===== src/rtl/firebird7_in_gate1_tessent_tdr_pkg.sv =====
// Shared constants for the IJTAG data-mux control TDR: widths, bit positions, reset values.
package firebird7_in_gate1_tessent_tdr_pkg;

  localparam int unsigned DATA_W_DEF = 3;
  localparam int unsigned SR_W_DEF   = DATA_W_DEF + 2;
  localparam int unsigned CLR_BIT_DEF = DATA_W_DEF;
  localparam int unsigned SEL_BIT_DEF = DATA_W_DEF + 1;

  localparam logic UPD_SELECT_RST = 1'b0;
  localparam logic FLAG_RST       = 1'b0;

  // Bit positions derived from an arbitrary data width.
  function automatic int unsigned clr_bit(input int unsigned data_w);
    return data_w;
  endfunction

  function automatic int unsigned sel_bit(input int unsigned data_w);
    return data_w + 1;
  endfunction

endpackage


===== src/rtl/firebird7_in_gate1_tessent_tdr_mux_ctl_w3.sv =====
// IJTAG TDR that drives a data-mux select/data leg and observes the mux output,
// keeping a sticky flag when the observed data disagrees with what was applied.
module firebird7_in_gate1_tessent_tdr_mux_ctl_w3
  import firebird7_in_gate1_tessent_tdr_pkg::*;
#(
  parameter int unsigned DATA_W = DATA_W_DEF
) (
  input  logic              ijtag_tck,
  input  logic              ijtag_reset,
  input  logic              ijtag_sel,
  input  logic              ijtag_ce,
  input  logic              ijtag_se,
  input  logic              ijtag_ue,
  input  logic              ijtag_si,
  output logic              ijtag_so,
  input  logic [DATA_W-1:0] observed_data,
  output logic              ijtag_select,
  output logic [DATA_W-1:0] ijtag_data_in
);

  localparam int unsigned SR_W    = DATA_W + 2;
  localparam int unsigned CLR_BIT = clr_bit(DATA_W);
  localparam int unsigned SEL_BIT = sel_bit(DATA_W);

  logic [SR_W-1:0]   sr, sr_nxt;
  logic              upd_select, upd_select_nxt;
  logic [DATA_W-1:0] upd_data, upd_data_nxt;
  logic              mismatch_flag, mismatch_flag_nxt;

  // Next-state: capture beats shift; update always samples the pre-edge sr.
  always_comb begin
    sr_nxt            = sr;
    upd_select_nxt    = upd_select;
    upd_data_nxt      = upd_data;
    mismatch_flag_nxt = mismatch_flag;

    if (ijtag_sel) begin
      if (ijtag_ce) begin
        sr_nxt = {upd_select, mismatch_flag, observed_data};
      end else if (ijtag_se) begin
        sr_nxt = {ijtag_si, sr[SR_W-1:1]};
      end
      if (ijtag_ue) begin
        upd_select_nxt = sr[SEL_BIT];
        upd_data_nxt   = sr[DATA_W-1:0];
      end
    end

    if (upd_select && (observed_data != upd_data)) begin
      mismatch_flag_nxt = 1'b1;
    end
    // Clear wins; a persisting mismatch re-sets the flag on the following edge.
    if (ijtag_sel && ijtag_ue && sr[CLR_BIT]) begin
      mismatch_flag_nxt = 1'b0;
    end
  end

  always_ff @(posedge ijtag_tck) begin
    if (ijtag_reset) begin
      sr            <= '0;
      upd_select    <= UPD_SELECT_RST;
      upd_data      <= '0;
      mismatch_flag <= FLAG_RST;
    end else begin
      sr            <= sr_nxt;
      upd_select    <= upd_select_nxt;
      upd_data      <= upd_data_nxt;
      mismatch_flag <= mismatch_flag_nxt;
    end
  end

  assign ijtag_so      = sr[0];
  assign ijtag_select  = upd_select;
  assign ijtag_data_in = upd_data;

endmodule


===== config.mk =====
export PLATFORM = ihp-sg13g2
export DESIGN_NAME = firebird7_in_gate1_tessent_tdr_mux_ctl_w3
export DESIGN_NICKNAME = d
export VERILOG_FILES = /design/src/rtl/firebird7_in_gate1_tessent_tdr_pkg.sv /design/src/rtl/firebird7_in_gate1_tessent_tdr_mux_ctl_w3.sv
export SDC_FILE = /design/constraint.sdc
export NUM_CORES = 1
export LEC_CHECK = 0
export BUFFER_PORTS_ARGS = -buffer_cell sg13g2_buf_2
export CELL_PAD_IN_SITES_DETAIL_PLACEMENT = 1
export CELL_PAD_IN_SITES_GLOBAL_PLACEMENT = 1
export CORE_AREA = 20 20 83 86
export CTS_BUF_LIST = sg13g2_buf_8
export CTS_CLUSTER_DIAMETER = 200
export DETAILED_ROUTE_END_ITERATION = 7
export DIE_AREA = 0 0 103 106
export MAX_ROUTING_LAYER = Metal4
export PLACE_DENSITY = 0.51
export SLEW_MARGIN = 20
export SYNTH_ARGS = -nofsm -noshare
export SYNTH_HDL_FRONTEND = slang
export SYNTH_SLANG_ARGS = --single-unit

===== constraint.sdc =====
create_clock -name ijtag_tck -period 1.15 [get_ports ijtag_tck]
set_clock_uncertainty 0.1 [all_clocks]
set_input_delay 0.23 -clock ijtag_tck [delete_from_list [all_inputs] [get_ports ijtag_tck]]
set_output_delay 0.23 -clock ijtag_tck [all_outputs]
set_load 0.05 [all_outputs]

# [Word-level counts from Yosys, hierarchy flattened]
# Index checks and enable logic that the tools add are counted.
[word_totals] regBits=10 latch_bits=0 ram_bits=0 rom_bits=0 elab_cells=14 n_memories=0
[op_classes] add_sub_neg=0 multipliers=0 div_mod_pow=0 order_cmp=0 n_eq_ne=1 n_shift=0 mux=2 bitwise=0 reduce_logical=7
[op_table] cell="$mux 5" n=2
[op_table] cell="$reduce_and 2->1" n=2
[op_table] cell="$logic_and 1x1->1" n=3
[op_table] cell="$ne 3x3->1" n=1
[op_table] cell="$reduce_bool 2->1" n=1
[op_table] cell="$reduce_or 2->1" n=1

# [Depth between registers and ports, before layout]
# Gate-level depths: netlist of run 1.
[logic_depth] depth_word=3 depth_mapped=4 mapped_depth_nobuf=3

# [Worst setup path before layout of run 1]
# No wires, ideal clock.
[synth_timing] path_kind="reg-to-reg" from="reg upd_data[1] (netlist: ijtag_data_in[1])" to="reg mismatch_flag" setup_ps=127 arrival_time_ps=632 path_slack_ps=291 stages_incl_launch_ff=4 synth_period_minus_slack_ps=859 cell_sequence="dfrbpq_1 xor2_1 nor4_1 nor4_1"
[synth_between] elab_chain_cells=2
[synth_lines] item="start: declaration" line_no="firebird7_in_gate1_tessent_tdr_mux_ctl_w3.sv:27" text="logic [DATA_W-1:0] upd_data, upd_data_nxt;"
[synth_lines] item="start signal: assignment" line_no="firebird7_in_gate1_tessent_tdr_mux_ctl_w3.sv:67" text="upd_data <= upd_data_nxt;"
[synth_lines] item="$ne 3x3->1" line_no="firebird7_in_gate1_tessent_tdr_mux_ctl_w3.sv:49" text="if (upd_select && (observed_data != upd_data)) begin"
[synth_lines] item="$logic_and 1x1->1" line_no="firebird7_in_gate1_tessent_tdr_mux_ctl_w3.sv:49"
[synth_lines] item="end signal: assignment" line_no="firebird7_in_gate1_tessent_tdr_mux_ctl_w3.sv:68" text="mismatch_flag <= mismatch_flag_nxt;"
[synth_lines] item="end: declaration" line_no="firebird7_in_gate1_tessent_tdr_mux_ctl_w3.sv:28" text="logic mismatch_flag, mismatch_flag_nxt;"
# No other way between the ends.
# A chain may end at the register's enable or synchronous reset.

# [Worst setup path in the final report of run 1]
[layout_timing] from="in ijtag_ce" to="reg sr[2]"
[layout_between] elab_chain_cells=2 elab_cells_between_ends=3
[layout_lines] item="start: declaration" line_no="firebird7_in_gate1_tessent_tdr_mux_ctl_w3.sv:11" text="input logic ijtag_ce,"
[layout_lines] item="$reduce_bool 2->1 (no source line)"
[layout_lines] item="$reduce_and 2->1 (no source line)"
[layout_lines] item="end signal: assignment" line_no="firebird7_in_gate1_tessent_tdr_mux_ctl_w3.sv:65" text="sr <= sr_nxt;"
[layout_lines] item="end: declaration" line_no="firebird7_in_gate1_tessent_tdr_mux_ctl_w3.sv:25" text="logic [SR_W-1:0] sr, sr_nxt;"
# Parallel ways exist; a longest one is shown, timed or not.

==> summary.md, run 1 <==
| Metric | Value |
|---|---|
| Total Wirelength | `1.90 mm` |
| Clock Latency Late Sink | `120 ps` |
| Pre-antenna DRT Iters | `2` |
| Hold_sp | `ijtag_reset` |
| RR Startpoint | `ijtag_data_in[1]` |
| Critical path type | `input pin to flop` |
| Power per cell area | `between 700 and 800 nW/um^2` |
| Outcome | `completed` |
| Dominant cell type by area after synthesis | `dfrbpq_1` |
| Multi-input gate area | `430 um^2` |
| # clock sinks | `10` |
| Number of distinct library cells after synthesis | `15` |
| Total GRT Usage | `0.0376` |
| Setup Fix Bufs, Post-CTS | `0` |
| Hold path cells | `2` |
| WHS | `183 ps` |
| Vias per cell | `5.19` |
| Setup ws final | `262 ps` |
| Pre-CTS WS | `129 ps` |
| Slew headroom | `0.944` |
| H-tree levels | `1` |
| Clock slew at reported path FFs | `30 ps` |
| Top-area cell type share of the netlist area | `0.516` |
| Static leakage power | `157 nW` |
| CP max stage delay | `approximately 160 ps` |
| CTS Root Cell | `buf_8` |
| Hold buffer count at cts | `0` |
| Reg2Reg Setup Slack | `400 ps` |
| Reg power frac | `0.576` |
| N_taps | `0` |
| Clock share of power | `0.330` |
| Global-route wire length before repair | `3.10 mm` |
| Fin crit share | `0.772` |
| Synth Area per Inst | `17.6 um^2` |
| Psw | `145 uW` |
| Max-fanout violation count | `0` |
| Leading post-synthesis cells by cell area | `dfrbpq_1 52%, mux2_2 11%, nor2b_1 4.8%` |
| Worst Hold Class | `input pin to flop` |
| Worst R2R Path Depth | `3` |
| Number of port buffers | `14` |
| Fmax achieved | `1130 MHz` |
| Ant diodes | `0` |
| Worst path cell trace | `buf_2, o21ai_1, buf_1, nor2b_1, nor3_1` |
| Gpl congestion | `0.565` |
| Sequential cell area | `490 um^2` |
| Drt drc | `0` |
| Fill count | `283` |
| Antenna Nets Post-Route | `0` |
| Total CTS buffers | `3` |
| Starting Density | `0.251` |
| Nets@finish | `93` |
| Worst slew pin tran | `140 ps` |
| Max cap viols | `0` |
| Final Hold Fails | `0` |
| Row count | `16` |
| Finished Core Util | `0.321` |
| Ports | `15` |
| Post-route non-filler standard cell count | `81` |
| Clock Tree Buf Depth | `2` |
| #FFs+latches synth | `10` |
| Tmin final | `888 ps` |
| Wire length per cell | `23.5 um` |
| Die Area | `~11000 um^2` |
| Vias post-DR | `420` |
| CORE AREA | `approximately 3800 um^2` |
| Placement Cell Area | `between 1000 and 1500 um^2` |
| Reg-to-Reg End | `mismatch_flag` |
| Die H | `approximately 110 um` |
| CP Capture Type | `flop` |
| Internal | `722 uW` |
| Logic gate share of total power | `0.094` |
| Max VDD drop | `4.04 mV` |
| Worst EP required | `1060 ps` |
| CTS tree | `done` |
| Arrival time worst endpoint | `between 700 and 800 ps` |
| Post-CTS resize count | `0` |
| Cell Area, Synth | `949 um^2` |
| Initial antenna violation count | `0` |
| Die X | `103 um` |
| Share of cells above drive strength 1 | `0.272` |
| Area grow syn2layout | `27.7%` |
| Drt initial violations | `12` |
| Post-Synthesis Cells | `54` |
| CP startpoint kind | `input pin` |
| Total power | `868 uW` |
| Final max-slew violation count | `0` |
| RSZ-0062 raised after global routing | `false` |
| Slowest cell on the critical path | `buf_1` |
| Sequential area share after synthesis | `0.516` |
| Finished Cell Area | `1210 um^2` |
| Largest net degree at the start of global routing | `8` |
| Switch share | `0.167` |
| Peak fanout along the critical path | `7` |
| GRT overflow | `0` |
| Yosys warns | `1` |
| Hold EP | `ijtag_data_in[1]` |
| Setup TNS Final | `0 ps` |
| Final setup viols | `0` |
| Post-placement cell count | `a little under 80` |
| Vias in the first global route | `506` |
## layer usage
layer | track usage | wire [um] | vias up
Metal1 | - | - | 240
Metal2 | 0.0754 | 1140 | 180
Metal3 | 0.0375 | 762 | 0
Metal4 | 0 | 0 | 0
Metal5 | - | 0 | -
## synth_stat cells
cell / instances
dfrbpq_1: 10
nor2_1: 6
mux2_2: 5
nand2_1: 5
nor2b_1: 5
nor3_1: 5
a21oi_1: 4
nand3_1: 4
xor2_1: 3
nor4_1: 2
and3_1: 1
buf_1: 1
buf_4: 1
o21ai_1: 1
tiehi: 1
## worst max-delay path, delay by kind of cell
family	cells	cell delay, ps
compound gates	1	130
buf+inv	2	260
simple gates	2	180
## logic make-up (layout without fill, tap and decap cells)
kind of cell | Yosys count | in the layout | share of synthesized area
simple gates | 28 | 28 | 0.254
flops | 10 | 10 | 0.516
compound gates | 5 | 5 | 0.0478
mux | 5 | 5 | 0.105
xor+xnor | 3 | 3 | 0.0459
buf+inv | 2 | 20 | 0.0229
other cells | 1 | 10 | 0.00765
## layout by cell type (no fill, tap or decap)
| master | instances |
|---|---|
| a21oi_1 | 4 |
| and3_1 | 1 |
| buf_1 | 3 |
| buf_2 | 14 |
| buf_8 | 3 |
| dfrbpq_1 | 10 |
| mux2_2 | 5 |
| nand2_1 | 5 |
| nand3_1 | 4 |
| nor2_1 | 6 |
| nor2b_1 | 5 |
| nor3_1 | 5 |
| nor4_1 | 2 |
| o21ai_1 | 1 |
| tiehi | 10 |
| xor2_1 | 3 |
## flip-flops by register name (all words and copies together) (netlist names)
signal,count
ijtag_select,1
mismatch_flag,1
ijtag_data_in,3
sr,5
## power by group through the flow
stage / sequential [mW] / combinational [mW] / clock, mW
after global routing: 0.502 / 0.0916 / 0.307
after detailed placement: 0.504 / 0.0828 / 0
after CTS: 0.501 / 0.0831 / 0.295
after floorplan: 0.512 / 0.0440 / 0
after global placement: 0.504 / 0.0826 / 0
final: 0.500 / 0.0818 / 0.286
## final cells by class
cell class / count / area share
Clock buffer: 3 / 0.0584
Multi-Input combinational cell: 41 / 0.355
Sequential cell: 10 / 0.404
Tie cell: 10 / 0.0599
Timing Repair Buffer: 17 / 0.123
## worst max-delay path by stage
stage                     start             to  slack [ps]  cells past startpoint
6_report               ijtag_ce          sr[2]         260                      5
5_1_grt                ijtag_ce          sr[2]         200                      5
4_1_cts                ijtag_ce          sr[2]         260                      5
3_5_place_dp           ijtag_ce          sr[2]         130                      5
3_3_place_gp           ijtag_ce          sr[4]         160                      5
2_1_floorplan  ijtag_data_in[1]  mismatch_flag         290                      3
Note: power is estimated with default switching activity, not from simulation.
==> inputs of run 2 (changes only) <==
--- a/config.mk
+++ b/config.mk
@@ -5,6 +5,7 @@
 export SDC_FILE = /design/constraint.sdc
 export NUM_CORES = 1
 export LEC_CHECK = 0
+export ABC_AREA = 1
 export BUFFER_PORTS_ARGS = -buffer_cell sg13g2_buf_2
 export CELL_PAD_IN_SITES_DETAIL_PLACEMENT = 1
 export CELL_PAD_IN_SITES_GLOBAL_PLACEMENT = 1
==> constraint.sdc (replaced) <==
create_clock -name ijtag_tck -period 0.9 [get_ports ijtag_tck]
set_clock_uncertainty 0.1 [all_clocks]
set_input_delay 0.18 -clock ijtag_tck [delete_from_list [all_inputs] [get_ports ijtag_tck]]
set_output_delay 0.18 -clock ijtag_tck [all_outputs]
set_load 0.05 [all_outputs]
==> run 2 against run 1 <==
Final area fell by 0.90%; non-clock buffer count grew 2; clock power increased by 26%; sequential cell count unchanged; utilization decreased by 0.29 points; sequential power rose by 30%; synthesized area is 3.3% lower; critical endpoint is now ijtag_data_in[0]; highest routed layer unchanged.
==> summary.md, run 2 <==
| Metric | Value |
|---|---|
| Area grow syn2layout | `30.8%` |
| N_taps | `0 (unchanged)` |
| Routed length on Metal2 | `909 um (-20%)` |
| Routed wl Metal3 | `854 um (+12%)` |
| Max cap viols | `0 (unchanged)` |
| Pre-antenna DRT Iters | `2 (unchanged)` |
| Largest family of logic cells by synthesized area | `compound AO/OA/AOI/OAI gates` |
| Cell Area, Synth | `918 um^2 (-3.3%)` |
| Vias per cell | `4.90 (-5.5%)` |
| Ports | `15 (unchanged)` |
| Number of port buffers | `14 (unchanged)` |
| Total Wirelength | `1.76 mm (-7.4%)` |
| CP max stage delay | `200 ps (+40 ps)` |
| Top-area cell type share of the netlist area | `0.534 (+0.0173)` |
| Metal4 Wirelength | `0 um (unchanged)` |
| Total CTS buffers | `3 (unchanged)` |
| Post-CTS resize count | `0 (unchanged)` |
| Fin crit share | `0.856` |
| GRT overflow | `0 (unchanged)` |
| Sequential area share after synthesis | `0.534 (+0.0173)` |
| H-tree levels | `1 (unchanged)` |
| Largest reg by FF count | `sr` |
| Nets@finish | `100 (+7.5%)` |
| Complex-gate fraction of the synthesized area | `0.257 (+0.209)` |
| Worst EP required | `620 ps (-440 ps)` |
| Number of distinct library cells after synthesis | `13 (-2)` |
| Pre-CTS WS | `14.5 ps (-115 ps)` |
| Die X | `103 um (unchanged)` |
| Row count | `16 (unchanged)` |
| Synth Area per Inst | `15.6 um^2 (-11%)` |
| Finished Core Util | `0.318 (-0.00288)` |
| Dominant cell type by area after synthesis | `dfrbpq_1` |
| Worst slew pin tran | `165 ps (+24.1 ps)` |
| CP bufs+invs | `1 (-1)` |
| Die H | `106 um (unchanged)` |
| Placement Cell Area | `1130 um^2 (-0.95%)` |
| Post-route non-filler standard cell count | `88 (+8.6%)` |
| Final Hold Fails | `0 (unchanged)` |
| XOR/XNOR Fraction of Synth Area | `0.0474 (+0.00154)` |
| Post-Synthesis Cells | `59 (+9.3%)` |
| Commonest non-fill, non-tap cell in the layout | `buf_2` |
| Ant diodes | `0 (unchanged)` |
| Largest net degree at the start of global routing | `9 (+1)` |
| Final setup viols | `0 (unchanged)` |
| # clock sinks | `10 (unchanged)` |
| Hpwl dp | `1.48 mm` |
| Max VDD drop | `4.16 mV (+2.8%)` |
| Worst path cell trace | `buf_2` |
| Commonest cells after routing, fill and taps aside | `18 x buf_2, 15 x o21ai_1, 11 x a21oi_1, 10 x dfrbpq_1, 10 x tiehi` |
| Most frequent cell after synthesis | `o21ai_1` |
| CP startpoint kind | `flop` |
| CORE AREA | `3770 um^2 (unchanged)` |
| Reg power frac | `0.575 (about the same)` |
| Setup TNS Final | `0 ps (unchanged)` |
| Tmin final | `771 ps` |
| Static leakage power | `154 nW (-2.1%)` |
| Gpl congestion | `0.613 (+8.5%)` |
| Finished Cell Area | `1200 um^2 (-0.90%)` |
| Synth Flop Type | `dfrbpq_1` |
| Clock Tree Buf Depth | `2 (unchanged)` |
| Internal | `928 uW (+28%)` |
| Yosys warns | `1 (unchanged)` |
| CP delay by family, top | `flip-flops` |
| Logic gate share of total power | `0.107 (+0.013)` |
| Arrival time worst endpoint | `490 ps (-300 ps)` |
| Switch share | `0.178 (+0.0102)` |
| Drt initial violations | `22 (+10)` |
| Leading post-synthesis cells by cell area | `dfrbpq_1 53%, o21ai_1 15%, a21oi_1 11%` |
| CTS Root Cell | `buf_8` |
| Psw | `200 uW (+38%)` |
| Hold buffer count at cts | `0 (unchanged)` |
| Peak fanout along the critical path | `3 (-4)` |
| Slowest cell on the critical path | `dfrbpq_1` |
| Vias in the first global route | `527 (+4.2%)` |
| CP Capture Type | `output port` |
| CTS tree | `done` |
| Power per cell area | `939 nW/um^2 (+31%)` |
| Die Area | `10900 um^2 (unchanged)` |
| Post-placement cell count | `85 (+9.0%)` |
| Outcome | `completed` |
| Initial antenna violation count | `0 (unchanged)` |
| Final max-slew violation count | `0 (unchanged)` |
| Vias post-DR | `431 (+2.6%)` |
| Global-route wire length before repair | `3.03 mm (-2.3%)` |
| Total GRT Usage | `0.0367 (-0.000947)` |
| Share of cells above drive strength 1 | `0.261 (-0.0102)` |
| Post-synth top cells | `15 x o21ai_1, 11 x a21oi_1, 10 x dfrbpq_1` |
| Drt drc | `0 (unchanged)` |
| Setup ws final | `129 ps (-133 ps)` |
| Clock Latency Late Sink | `120 ps (about the same)` |
| RSZ-0062 raised after global routing | `false` |
| Clock share of power | `0.318 (-0.012)` |
| Largest register FFs | `5 (unchanged)` |
| #FFs+latches synth | `10 (unchanged)` |
| Mux contribution to synthesized area | `0 (-0.105)` |
| Max-fanout violation count | `0 (unchanged)` |
| Setup Fix Bufs, Post-CTS | `0 (unchanged)` |
| Slew headroom | `0.934 (-0.00963)` |
| Starting Density | `0.243 (-0.00817)` |
| Critical path type | `flop to output port` |
| Worst Hold Class | `input pin to flop` |
| Antenna Nets Post-Route | `0 (unchanged)` |
| Wire length per cell | `20.0 um (-15%)` |
| Clock slew at reported path FFs | `30 ps (about the same)` |
| Simple-Gate Fraction of Synth Area | `0.0672 (-0.187)` |
| Fmax achieved | `1300 MHz` |
==> run 2: worst paths after layout <==
| path | start | endpoint | slack (ps) | cells after the start |
|---|---|---|---|---|
| worst min register to register | mismatch_flag | mismatch_flag | 190 | 2 |
| worst max register to register | ijtag_data_in[0] | mismatch_flag | 160 | 4 |
| worst min-delay path | ijtag_reset | mismatch_flag | 170 | 4 |
| worst max-delay path | ijtag_data_in[0] | ijtag_data_in[0] | 130 | 1 |
==> run 2: power groups by stage <==
| stage | Clock, mW | Sequential, mW | Combinational [mW] |
|---|---|---|---|
| floorplan | 0 | 0.674 | 0.0573 |
| global placement | 0 | 0.653 | 0.124 |
| detailed placement | 0 | 0.654 | 0.123 |
| CTS | 0.372 | 0.649 | 0.123 |
| global route | 0.388 | 0.651 | 0.138 |
| finish | 0.359 | 0.648 | 0.121 |
==> run 2: through the flow <==
step / power [mW] / hold WS, ps
2_1_floorplan: 0.732 / 170
3_3_place_gp: 0.777 / 188
3_5_place_dp: 0.776 / 188
4_1_cts: 1.14 / 174
5_1_grt: 1.18 / 200
6_report: 1.13 / 174
==> run 2: cell type report <==
cell class                 instances  area [um^2]
timing repair buffer              19          171
clock buffer                       3         70.8
fill                             302         2570
sequential                        10          490
inverter                           9         56.2
tie                               10         72.6
multi-input combinational         37          341
==> run 2: layer usage <==
metal,global-route usage,share of wire
Metal3,0.0395,0.48
Metal4,0,0
Metal5,-,0
Metal2,0.0694,0.52
==> run 2: logic make-up after synthesis <==
logic type | after synthesis
AOI/OAI and AO/OA | 26
buffers and inverters | 11
DFF | 10
and+or+nand+nor | 8
xor gates and xnor gates | 3
other | 1
==> inputs of run 3 (changes only) <==
--- a/config.mk
+++ b/config.mk
@@ -16,6 +16,7 @@
 export DIE_AREA = 0 0 103 106
 export MAX_ROUTING_LAYER = Metal4
 export PLACE_DENSITY = 0.51
+export RECOVER_POWER = 100
 export SLEW_MARGIN = 20
 export SYNTH_ARGS = -nofsm -noshare
 export SYNTH_HDL_FRONTEND = slang
==> run 3 against run 2 <==
Via count decreased by 0.46%; sequential power barely moved; die area unchanged; critical endpoint is now ijtag_data_in[1]; fmax down 5.9%; sequential cell count stayed put; worst setup slack got worse by 48 ps; non-clock buffer count is the same.
==> summary.md, run 3 (synthesized netlist as in run 2, its figures left out) <==
| Metric | Value |
|---|---|
| Outcome | `completed` |
| Hold_sp | `ijtag_reset` |
| Final max-slew violation count | `0 (unchanged)` |
| Worst slew pin tran | `219 ps (+54.7 ps)` |
| Switch share | `0.178 (+0.000455)` |
| Wire length per cell | `20.0 um (-0.11%)` |
| Post-CTS resize count | `0 (unchanged)` |
| Area grow syn2layout | `29.8%` |
| Reg2Reg Setup Slack | `160 ps (about the same)` |
| Tmin final | `818 ps (+47.9 ps)` |
| Internal | `925 uW (-0.31%)` |
| Ant diodes | `0 (unchanged)` |
| Peak fanout along the critical path | `3 (unchanged)` |
| Slowest cell on the critical path | `buf_1` |
| Die Area | `10900 um^2 (unchanged)` |
| RSZ-0062 raised after global routing | `false` |
| N_taps | `0 (unchanged)` |
| Share of cells above drive strength 1 | `0.205 (-0.0568)` |
| Number of port buffers | `14 (unchanged)` |
| Vias in the first global route | `527 (unchanged)` |
| Vias post-DR | `429 (-0.46%)` |
| Commonest non-fill, non-tap cell in the layout | `o21ai_1` |
| Power per cell area | `944 nW/um^2 (+0.51%)` |
| Max-fanout violation count | `0 (unchanged)` |
| Clock slew at reported path FFs | `30 ps (about the same)` |
| Logic gate share of total power | `0.105 (-0.002)` |
| Total GRT Usage | `0.0367 (unchanged)` |
| Reg power frac | `0.576 (about the same)` |
| Antenna Nets Post-Route | `0 (unchanged)` |
| Hold path cells | `4 (unchanged)` |
| Starting Density | `0.243 (unchanged)` |
| Setup TNS Final | `0 ps (unchanged)` |
| Clock Tree Buf Depth | `2 (unchanged)` |
| Drt drc | `0 (unchanged)` |
| Worst path cell trace | `buf_1` |
| Nets@finish | `100 (unchanged)` |
| Worst EP required | `620 ps (about the same)` |
| CP Capture Type | `output port` |
| Total power | `1.13 mW (-0.25%)` |
| CP delay by family, top | `buffers and inverters` |
| Hold EP | `mismatch_flag` |
| Fin crit share | `0.909 (+0.0533)` |
| CORE AREA | `3770 um^2 (unchanged)` |
| Max cap viols | `0 (unchanged)` |
| Die X | `103 um (unchanged)` |
| Psw | `200 uW (about the same)` |
| Post-placement cell count | `85 (unchanged)` |
| Clock share of power | `0.319 (about the same)` |
| CTS Root Cell | `buf_8` |
| Clock Latency Late Sink | `120 ps (about the same)` |
| Final setup viols | `0 (unchanged)` |
| H-tree levels | `1 (unchanged)` |
| Fmax achieved | `1220 MHz (-5.9%)` |
| Ports | `15 (unchanged)` |
| Post-route non-filler standard cell count | `88 (unchanged)` |
| Vias per cell | `4.88 (-0.46%)` |
| Max VDD drop | `4.73 mV (+14%)` |
| Critical path type | `flop to output port` |
| WHS | `174 ps (+0.126 ps)` |
| Final Hold Fails | `0 (unchanged)` |
| Reg-to-Reg End | `mismatch_flag` |
| Hpwl dp | `1.48 mm (unchanged)` |
| CP bufs+invs | `1 (unchanged)` |
| Gpl congestion | `0.613 (unchanged)` |
| Finished Core Util | `0.316 (-0.00240)` |
| GRT overflow | `0 (unchanged)` |
| # clock sinks | `10 (unchanged)` |
| Slew headroom | `0.913 (-0.0218)` |
| Row count | `16 (unchanged)` |
| Static leakage power | `155 nW (+0.27%)` |
| CP startpoint kind | `flop` |
| Total Wirelength | `1.76 mm (-0.11%)` |
| CTS tree | `done` |
| Largest reg by FF count | `sr` |
| Initial antenna violation count | `0 (unchanged)` |
| Arrival time worst endpoint | `540 ps (+50 ps)` |
| Drt initial violations | `27 (+23%)` |
| Largest register FFs | `5 (unchanged)` |
| RR Startpoint | `ijtag_data_in[0]` |
| Worst R2R Path Depth | `4 (unchanged)` |
| Largest net degree at the start of global routing | `9 (unchanged)` |
| Global-route wire length before repair | `3.03 mm (unchanged)` |
| Pre-antenna DRT Iters | `2 (unchanged)` |
| Die H | `106 um (unchanged)` |
| Commonest cells after routing, fill and taps aside | `15 x o21ai_1, 13 x buf_2, 11 x a21oi_1, 10 x dfrbpq_1, 10 x tiehi` |
| Worst Hold Class | `input pin to flop` |
| Total CTS buffers | `3 (unchanged)` |
| CP max stage delay | `220 ps (+20 ps)` |
| Hold buffer count at cts | `0 (unchanged)` |
| Setup Fix Bufs, Post-CTS | `0 (unchanged)` |
## run 3: per-stage QoR
step,setup slack (ps),area (um^2)
2_1_floorplan,33.4,983
3_3_place_gp,29.0,1130
3_5_place_dp,14.5,1130
4_1_cts,105,1200
5_1_grt,42.5,1190
6_report,81.5,1190
## run 3: final cells by class
| type | instances | area (um^2) |
|---|---|---|
| clock buffers | 3 | 70.8 |
| flip-flops and latches | 10 | 490 |
| inverters | 9 | 56.2 |
| repair buffers | 19 | 161 |
| tie cells | 10 | 72.6 |
| fillers | 301 | 2580 |
| multi-input cells | 37 | 341 |
## run 3: worst register-to-register path, stage by stage, from the launching register on
cell and delay [ps]:
dfrbpq_1 200, xnor2_1 110, nand3_1 100, nand2_1 60
a21oi_1 50
## run 3: metal layers
layer	vias up	part of all wire	wire length [um]	global-route usage
Metal1	252	-	-	-
Metal4	0	0	0	0
Metal3	0	0.49	859	0.0395
Metal2	177	0.51	902	0.0694
Metal5	-	0	0	-
## run 3: worst max path at each step
| stage | from | depth (start not counted) | slack [ps] | to |
|---|---|---|---|---|
| after floorplan | ijtag_data_in[2] | 4 | 30 | mismatch_flag |
| after global placement | ijtag_ce | 6 | 30 | sr[4] |
| after detailed placement | ijtag_ce | 6 | 10 | sr[4] |
| after CTS | ijtag_data_in[0] | 1 | 110 | ijtag_data_in[0] |
| after global routing | ijtag_ce | 6 | 40 | sr[4] |
| final | ijtag_data_in[1] | 1 | 80 | ijtag_data_in[1] |
## run 3: power groups by stage
| stage | Sequential [mW] | Clock, mW | Combinational [mW] |
|---|---|---|---|
| finish | 0.648 | 0.359 | 0.118 |
| global route | 0.651 | 0.388 | 0.135 |
| CTS | 0.649 | 0.372 | 0.123 |
| detailed placement | 0.654 | 0 | 0.123 |
| global placement | 0.653 | 0 | 0.124 |
| floorplan | 0.674 | 0 | 0.0573 |
